--- config.mk ---
export PLATFORM = ihp-sg13g2
export DESIGN_NAME = camera_frame_capture
export DESIGN_NICKNAME = d
export VERILOG_FILES = /design/src/rtl/camera_frame_capture.sv
export SDC_FILE = /design/constraint.sdc
export NUM_CORES = 1
export LEC_CHECK = 0
export ABC_AREA = 1
export BUFFER_PORTS_ARGS = -buffer_cell sg13g2_buf_2
export CAP_MARGIN = 20
export CORE_ASPECT_RATIO = 0.8
export CORE_MARGIN = 20
export CORE_UTILIZATION = 60
export DETAILED_ROUTE_END_ITERATION = 7
export HOLD_SLACK_MARGIN = 0.15
export PLACE_DENSITY = 0.89
export RECOVER_POWER = 100
export SYNTH_ARGS = -nofsm -noshare
export SYNTH_HDL_FRONTEND = slang
export SYNTH_SLANG_ARGS = --single-unit
export TNS_END_PERCENT = 10
--- constraint.sdc ---
create_clock -name clk -period 2.22 [get_ports clk]
set_clock_uncertainty 0.2 [all_clocks]
set_input_delay 0.222 -clock clk [delete_from_list [all_inputs] [get_ports clk]]
set_output_delay 0.222 -clock clk [all_outputs]
set_load 0.05 [all_outputs]
--- src/rtl/camera_frame_capture.sv ---
// -----------------------------------------------------------------------------
// camera_frame_capture
//
// Captures RGB565 bytes from a parallel camera (OV7670 style: vsyn/href/data,
// high byte first) and converts each pixel to RGB444 for a frame RAM.
// Pixels are written at consecutive addresses starting at 0 each frame.
// Capture begins only after a complete vsyn high-to-low sequence has been
// seen. The pause input is sampled only at the start of a frame.
//
// Optional feature: defining CAPTURE_TEST_PATTERN_EN replaces the camera
// pixel with 8 vertical colour bars chosen by the column counter. Timing,
// wren and addresses do not change in that mode.
//
// Parameters
//   H_ACTIVE           active pixels per line
//   V_ACTIVE           active lines per frame
// Ports
//   clk                camera pixel clock
//   rst                synchronous, active-high reset
//   vsyn               frame sync, high = vertical blanking
//   href               line valid, high = camera_data valid
//   camera_data[7:0]   RGB565 byte stream, high byte first
//   pause              high = do not start capturing new frames
//   wren               one-cycle frame RAM write strobe
//   camera_color_write RGB444 pixel {R,G,B}
//   store_addr[18:0]   frame RAM address of camera_color_write
//   frame_done         one-cycle pulse after each captured frame
//   frame_count[7:0]   captured frames, wraps 255 -> 0
//   overflow           sticky: frame delivered more than H_ACTIVE*V_ACTIVE px
// -----------------------------------------------------------------------------
module camera_frame_capture #(
    parameter int H_ACTIVE = 640,
    parameter int V_ACTIVE = 480
) (
    input  logic        clk,
    input  logic        rst,
    input  logic        vsyn,
    input  logic        href,
    input  logic [7:0]  camera_data,
    input  logic        pause,
    output logic        wren,
    output logic [11:0] camera_color_write,
    output logic [18:0] store_addr,
    output logic        frame_done,
    output logic [7:0]  frame_count,
    output logic        overflow
);

    localparam int          COL_W    = (H_ACTIVE > 1) ? $clog2(H_ACTIVE) : 1;
    localparam logic [19:0] TOTAL_C  = 20'(H_ACTIVE * V_ACTIVE);
    localparam logic [COL_W-1:0] COL_LAST = COL_W'(H_ACTIVE - 1);

    typedef enum logic [1:0] {
        WAIT_VS = 2'd0,
        SYNC    = 2'd1,
        CAPTURE = 2'd2,
        SKIP    = 2'd3
    } state_t;

    state_t           state_r;
    state_t           state_s;
    logic             vsyn_d_r;
    logic             vs_fall_s;
    logic             vs_rise_s;
    logic             phase_r;
    logic [7:0]       hi_r;
    logic [COL_W-1:0] col_r;
    // One wider than store_addr so it can hold the "all pixels written" value.
    logic [19:0]      addr_next_r;
    logic             byte_hi_s;
    logic             pixel_s;
    logic [11:0]      conv_s;
    logic [11:0]      pix_s;
    logic             done_pend_r;
    logic             wren_r;
    logic [11:0]      color_r;
    logic [18:0]      store_addr_r;
    logic             frame_done_r;
    logic [7:0]       frame_count_r;
    logic             overflow_r;
    logic             unused_s;

    assign vs_fall_s = vsyn_d_r & ~vsyn;
    assign vs_rise_s = ~vsyn_d_r & vsyn;
    assign byte_hi_s = (state_r == CAPTURE) & href & ~phase_r;
    assign pixel_s   = (state_r == CAPTURE) & href & phase_r;

    // RGB565 -> RGB444: keep the top bits of each channel.
    assign conv_s   = {hi_r[7:4], hi_r[2:0], camera_data[7], camera_data[4:1]};
    assign unused_s = ^{hi_r[3], camera_data[6:5], camera_data[0]};

`ifdef CAPTURE_TEST_PATTERN_EN
    localparam int BAR_W = (H_ACTIVE / 8 > 0) ? H_ACTIVE / 8 : 1;

    logic [COL_W-1:0] bar_full_s;
    logic [2:0]       bar_s;

    function automatic logic [11:0] bar_color(input logic [2:0] bar);
        logic [11:0] c;
        case (bar)
            3'd0:    c = 12'hFFF;
            3'd1:    c = 12'hFF0;
            3'd2:    c = 12'h0FF;
            3'd3:    c = 12'h0F0;
            3'd4:    c = 12'hF0F;
            3'd5:    c = 12'hF00;
            3'd6:    c = 12'h00F;
            default: c = 12'h000;
        endcase
        return c;
    endfunction

    // Bar index from the column of the pixel being completed, clamped to 7.
    always_comb begin
        bar_full_s = col_r / COL_W'(BAR_W);
        if (bar_full_s > COL_W'(7)) begin
            bar_s = 3'd7;
        end else begin
            bar_s = bar_full_s[2:0];
        end
        pix_s = bar_color(bar_s);
    end
`else
    assign pix_s = conv_s;
`endif

    // State register.
    always_ff @(posedge clk) begin
        if (rst) begin
            state_r <= WAIT_VS;
        end else begin
            state_r <= state_s;
        end
    end

    // Next-state logic; pause is only looked at on the frame-start edge.
    always_comb begin
        state_s = state_r;
        case (state_r)
            WAIT_VS: begin
                if (vsyn) begin
                    state_s = SYNC;
                end else begin
                    state_s = WAIT_VS;
                end
            end
            SYNC: begin
                if (vs_fall_s) begin
                    state_s = pause ? SKIP : CAPTURE;
                end else begin
                    state_s = SYNC;
                end
            end
            CAPTURE: begin
                if (vs_rise_s) begin
                    state_s = SYNC;
                end else begin
                    state_s = CAPTURE;
                end
            end
            SKIP: begin
                if (vs_rise_s) begin
                    state_s = SYNC;
                end else begin
                    state_s = SKIP;
                end
            end
            default: state_s = WAIT_VS;
        endcase
    end

    // Byte assembly, address/column counters and registered outputs.
    always_ff @(posedge clk) begin
        if (rst) begin
            vsyn_d_r      <= 1'b0;
            phase_r       <= 1'b0;
            hi_r          <= 8'd0;
            col_r         <= '0;
            addr_next_r   <= 20'd0;
            wren_r        <= 1'b0;
            color_r       <= 12'd0;
            store_addr_r  <= 19'd0;
            done_pend_r   <= 1'b0;
            frame_done_r  <= 1'b0;
            frame_count_r <= 8'd0;
            overflow_r    <= 1'b0;
        end else begin
            vsyn_d_r <= vsyn;
            wren_r   <= 1'b0;

            // Phase toggles per valid byte; a gap in href realigns to the
            // high byte, so an odd trailing byte is simply dropped.
            if ((state_r == CAPTURE) && href) begin
                phase_r <= ~phase_r;
            end else begin
                phase_r <= 1'b0;
            end

            if (byte_hi_s) begin
                hi_r <= camera_data;
            end

            if (pixel_s) begin
                col_r <= (col_r == COL_LAST) ? '0 : col_r + 1'b1;
                if (addr_next_r < TOTAL_C) begin
                    wren_r       <= 1'b1;
                    color_r      <= pix_s;
                    store_addr_r <= addr_next_r[18:0];
                    addr_next_r  <= addr_next_r + 20'd1;
                end else begin
                    // Frame RAM is full: drop the pixel, hold the address.
                    overflow_r <= 1'b1;
                end
            end else if (!href) begin
                col_r <= '0;
            end

            if (vs_fall_s) begin
                addr_next_r  <= 20'd0;
                store_addr_r <= 19'd0;
                col_r        <= '0;
                overflow_r   <= 1'b0;
            end

            // frame_done lags the sync edge by one extra cycle so a pixel
            // completed on that same edge is written first.
            done_pend_r  <= (state_r == CAPTURE) & vs_rise_s;
            frame_done_r <= done_pend_r;
            if (done_pend_r) begin
                frame_count_r <= frame_count_r + 8'd1;
            end
        end
    end

    assign wren               = wren_r;
    assign camera_color_write = color_r;
    assign store_addr         = store_addr_r;
    assign frame_done         = frame_done_r;
    assign frame_count        = frame_count_r;
    assign overflow           = overflow_r;

endmodule
==> results list <==
* Status: finished with violations
- The checks that failed: max-fanout violations, negative setup slack.
- After routing, the total negative slack on setup checks comes to -21.7 ps.
- Of the cells placed in the final design, the portion with a size suffix greater than 1 is 0.0726.
- Relative slew margins: 0.867
- Of the total synthesized cell area, the portion taken by XOR and XNOR cells is 0.
* Worst EP arrival: roughly 2300 ps
- The floorplan step defined a core boundary enclosing approximately 9000 µm².
- On the critical path, the stage with the largest delay is an instance of dlygate4sd3_1.
- At the worst endpoint, the required time is about 2200 ps.
- Measured along the y axis, the die boundary spans 128 µm.
- Clock Path Buffers: 2
- IO Count: 55
* Floorplan die area: approximately 19,000 µm²
- Cell at the root of the clock tree: buf_4
- Final hold analysis gives a worst-case slack of 145 ps.
- Of the total synthesized cell area, the portion taken by AND, OR, NAND and NOR gates is 0.174.
* Achievable clock frequency: between 400 and 500 MHz
* Total standard cell area after synthesis: 5810 µm²
* Number of DRC violations after detailed routing: 0
* Lkg Pwr: roughly 130 nW
* First-pass iteration count of the detailed router: 5
- Clock tree from TritonCTS: built
- Largest family of logic cells by synthesized area: simple AND/OR/NAND/NOR gates
* Total number of vias: 3,553
- The cell family contributing the most delay on the critical path is buffers and inverters.
- Mux share of post-synthesis cell area: 0
- Antenna violations before repair: 0
- Setup repair after global routing could not meet its margin everywhere.
* Largest net degree at the start of global routing: 17
- Core Util, Final: 0.909
- A synthesized cell averages approximately 17 µm².
- The first global-routing pass estimated ~25,000 µm of wire.
- The via count of the first global-routing pass came to about 3,400.
- Number of nets with antenna violations after detailed routing: 0
- Number of pins with negative max-slew slack in the final report: 0
- Setup violations remaining at the end of the flow were counted as 1.
* Hold Vio Cnt, Final: 0
* Compound-gate portion of the synthesized area: 0.130
- The worst setup path is captured at a flop.
- Iteration-0 DRC Markers: 285
- Crit Path Class: reg2reg
- Clock buffer count from CTS: 17
- In this run, distinct cell masters in the synthesized netlist total 24.
- Initial Utilization: 0.638
- Clock latency of the later-clocked register in the worst-skew pair: ~340 ps
- Counting cells, the worst reg-to-reg path comes to 10.
- Along the worst path, the maximum fanout reaches 5.
* Power density normalized to cell area: 341 nW/µm²
- Along the worst hold path, the cell count comes to 2.
- In this run, placement finished with an instance count of roughly 480.
- In the synthesized netlist the dominant register cell turns out to be dfrbpq_1.
* Worst setup margin: -21.7 ps
- Summed over all layers, the global routing overflow is 0.
* Overall fraction of global-route tracks in use: 0.121
- Most numerous cell on the critical path: nor2_1
- VDD IR-drop max: around 5000 µV
- Counting buffers and inverters, the worst setup path is 10 cells deep.
- The critical path goes through dlygate4sd3_1, inv_1, nor2_1, nor3_2, buf_1, nand3_1, nor3_2, nor2_1, dlygate4sd3_1, nor2_1.
* Max-fanout violation count: 1
* Row cnt: 22
* Post-Place Worst Slack: around 510 ps
* Average detailed-routed wire length per instance: roughly 30 µm
* Count of yosys warnings during synthesis: 1
* Clock transition at the registers of the reported paths: about 40 ps
* Worst path max stage delay: ~400 ps
- Min Tclk post-route: about 2200 ps
- Nets@finish: about 570
* WL final: 16,800 µm
- Quantity of I/O buffers inserted on ports: 54
- The share of the Yosys chip area taken by registers is 0.624.
* Synthesis-to-finish area growth: 42.4%
* Max capacitance violation total: 0
- Gp weighted congestion: between 0.5 and 0.6
* Average via count per standard cell: between 6 and 7
* Portion of the clock cycle consumed by the worst path in the final layout: 1.01
- The count of cells in the finished layout, fillers not included, comes to around 570.
- For the pin with the worst max-slew slack, the measured transition is ~330 ps.
- The path class of the tightest hold or removal check is reg2reg.
- Width of the die: approximately 150 µm
- Count of buffer and inverter cells on the critical path: 4
- Critical Path Source Type: flop
* Number of clock sinks seen by CTS: between 70 and 80
* H-tree lvl count: 4
- Detail Placement HPWL: 8180 µm
- #FFs+latches synth: 74
- Synthesis produced 344 cells.
- Inserted tap cell count: 0
- Antenna fix cells: 0
worst paths after layout:
| path | start | end | slack, ps |
|---|---|---|---|
| max | addr_next_r[18]$_SDFFE_PP0P_ | addr_next_r[13]$_SDFFE_PP0P_ | -20 |
| min | camera_color_write[1]$_SDFFE_PP0P_ | camera_color_write[1]$_SDFFE_PP0P_ | 140 |
| max reg2reg | addr_next_r[18]$_SDFFE_PP0P_ | addr_next_r[13]$_SDFFE_PP0P_ | -20 |
| min reg2reg | camera_color_write[1]$_SDFFE_PP0P_ | camera_color_write[1]$_SDFFE_PP0P_ | 140 |
cells in the final DEF, fill, tap and decap left out, types with 3 or more instances in the layout:
| master | n |
|---|---|
| nor2b_2 | 3 |
| a21oi_1 | 43 |
| nand3_1 | 5 |
| nor3_1 | 25 |
| buf_8 | 16 |
| nand2_1 | 26 |
| nand2_2 | 3 |
| o21ai_1 | 39 |
| inv_1 | 57 |
| dlygate4sd3_1 | 64 |
| buf_1 | 62 |
| nor2b_1 | 6 |
| nor2_1 | 40 |
| dfrbpq_1 | 74 |
| buf_2 | 13 |
| tiehi | 74 |
metal layers:
layer	wire [µm]	GRT usage
Metal5	73	0
Metal4	2330	0.0277
Metal3	6180	0.158
Metal2	8190	0.324
flip-flops by register name (all words and copies together), names as in the netlist:
name	count
addr_next_r	20
phase_r	1
store_addr	19
frame_count	8
hi_r	7
wren	1
camera_color_write	12
overflow	1
vsyn_d_r	1
done_pend_r	1
frame_done	1
state_r	2
cell type report:
type                    instances  area (µm²)
clock inverters                 6        32.7
clock buffers                  17         392
flip-flops and latches         74        3630
multi-input cells             203        1780
tie cells                      74         537
fillers                       238         831
repair buffers                140        1630
inverters                      51         278
cells in the mapped netlist, types with 2 or more instances:
master	instances	share of area
nand4_1	2	0.0038
nand2_1	26	0.033
nor3_1	26	0.041
nand3_1	5	0.0078
o21ai_1	39	0.061
nand3b_1	2	0.0044
inv_1	51	0.048
a21oi_1	43	0.067
nand2_2	3	0.0056
buf_2	3	0.0047
nor2_1	41	0.051
nor2b_1	6	0.0094
buf_1	10	0.013
nor2b_2	3	0.0066
buf_4	2	0.0050
dfrbpq_1	74	0.62
power by group:
part / internal (mW) / total (mW) / switching [mW]
logic: 0.0264 / 0.0794 / 0.0529
clock network: 0.552 / 0.935 / 0.384
registers: 1.81 / 1.81 / 0.00194
per-stage QoR:
step	power, mW	cell area, µm²
after floorplan	1.86	6340
after detailed placement	1.88	6840
final	2.82	8270
after global placement	1.88	6840
after CTS	2.79	8310
after global routing	2.88	8270
worst reg2reg max path, stage by stage (launching register included):
cell and delay [ps]:
dfrbpq_1 180, dlygate4sd3_1 380, inv_1 70, nor2_1 80, nor3_2 150, buf_1 130
nand3_1 200, nor3_2 180, nor2_1 70, dlygate4sd3_1 390, nor2_1 60
logic make-up (layout without fill, tap and decap cells):
kind of cell / after synthesis / after routing
buf+inv: 66 / 214
compound gates: 83 / 83
flops: 74 / 74
simple gates: 120 / 120
other cells: 1 / 74
repair_timing:
item                       4_1_cts  5_1_grt
setup buffers                    0        3
gates resized for setup          0        5
hold buffers                    64        0
hold endpoints to repair        65        0
setup endpoints to repair        0        4
No activity file was read; power rests on OpenSTA's default activity.
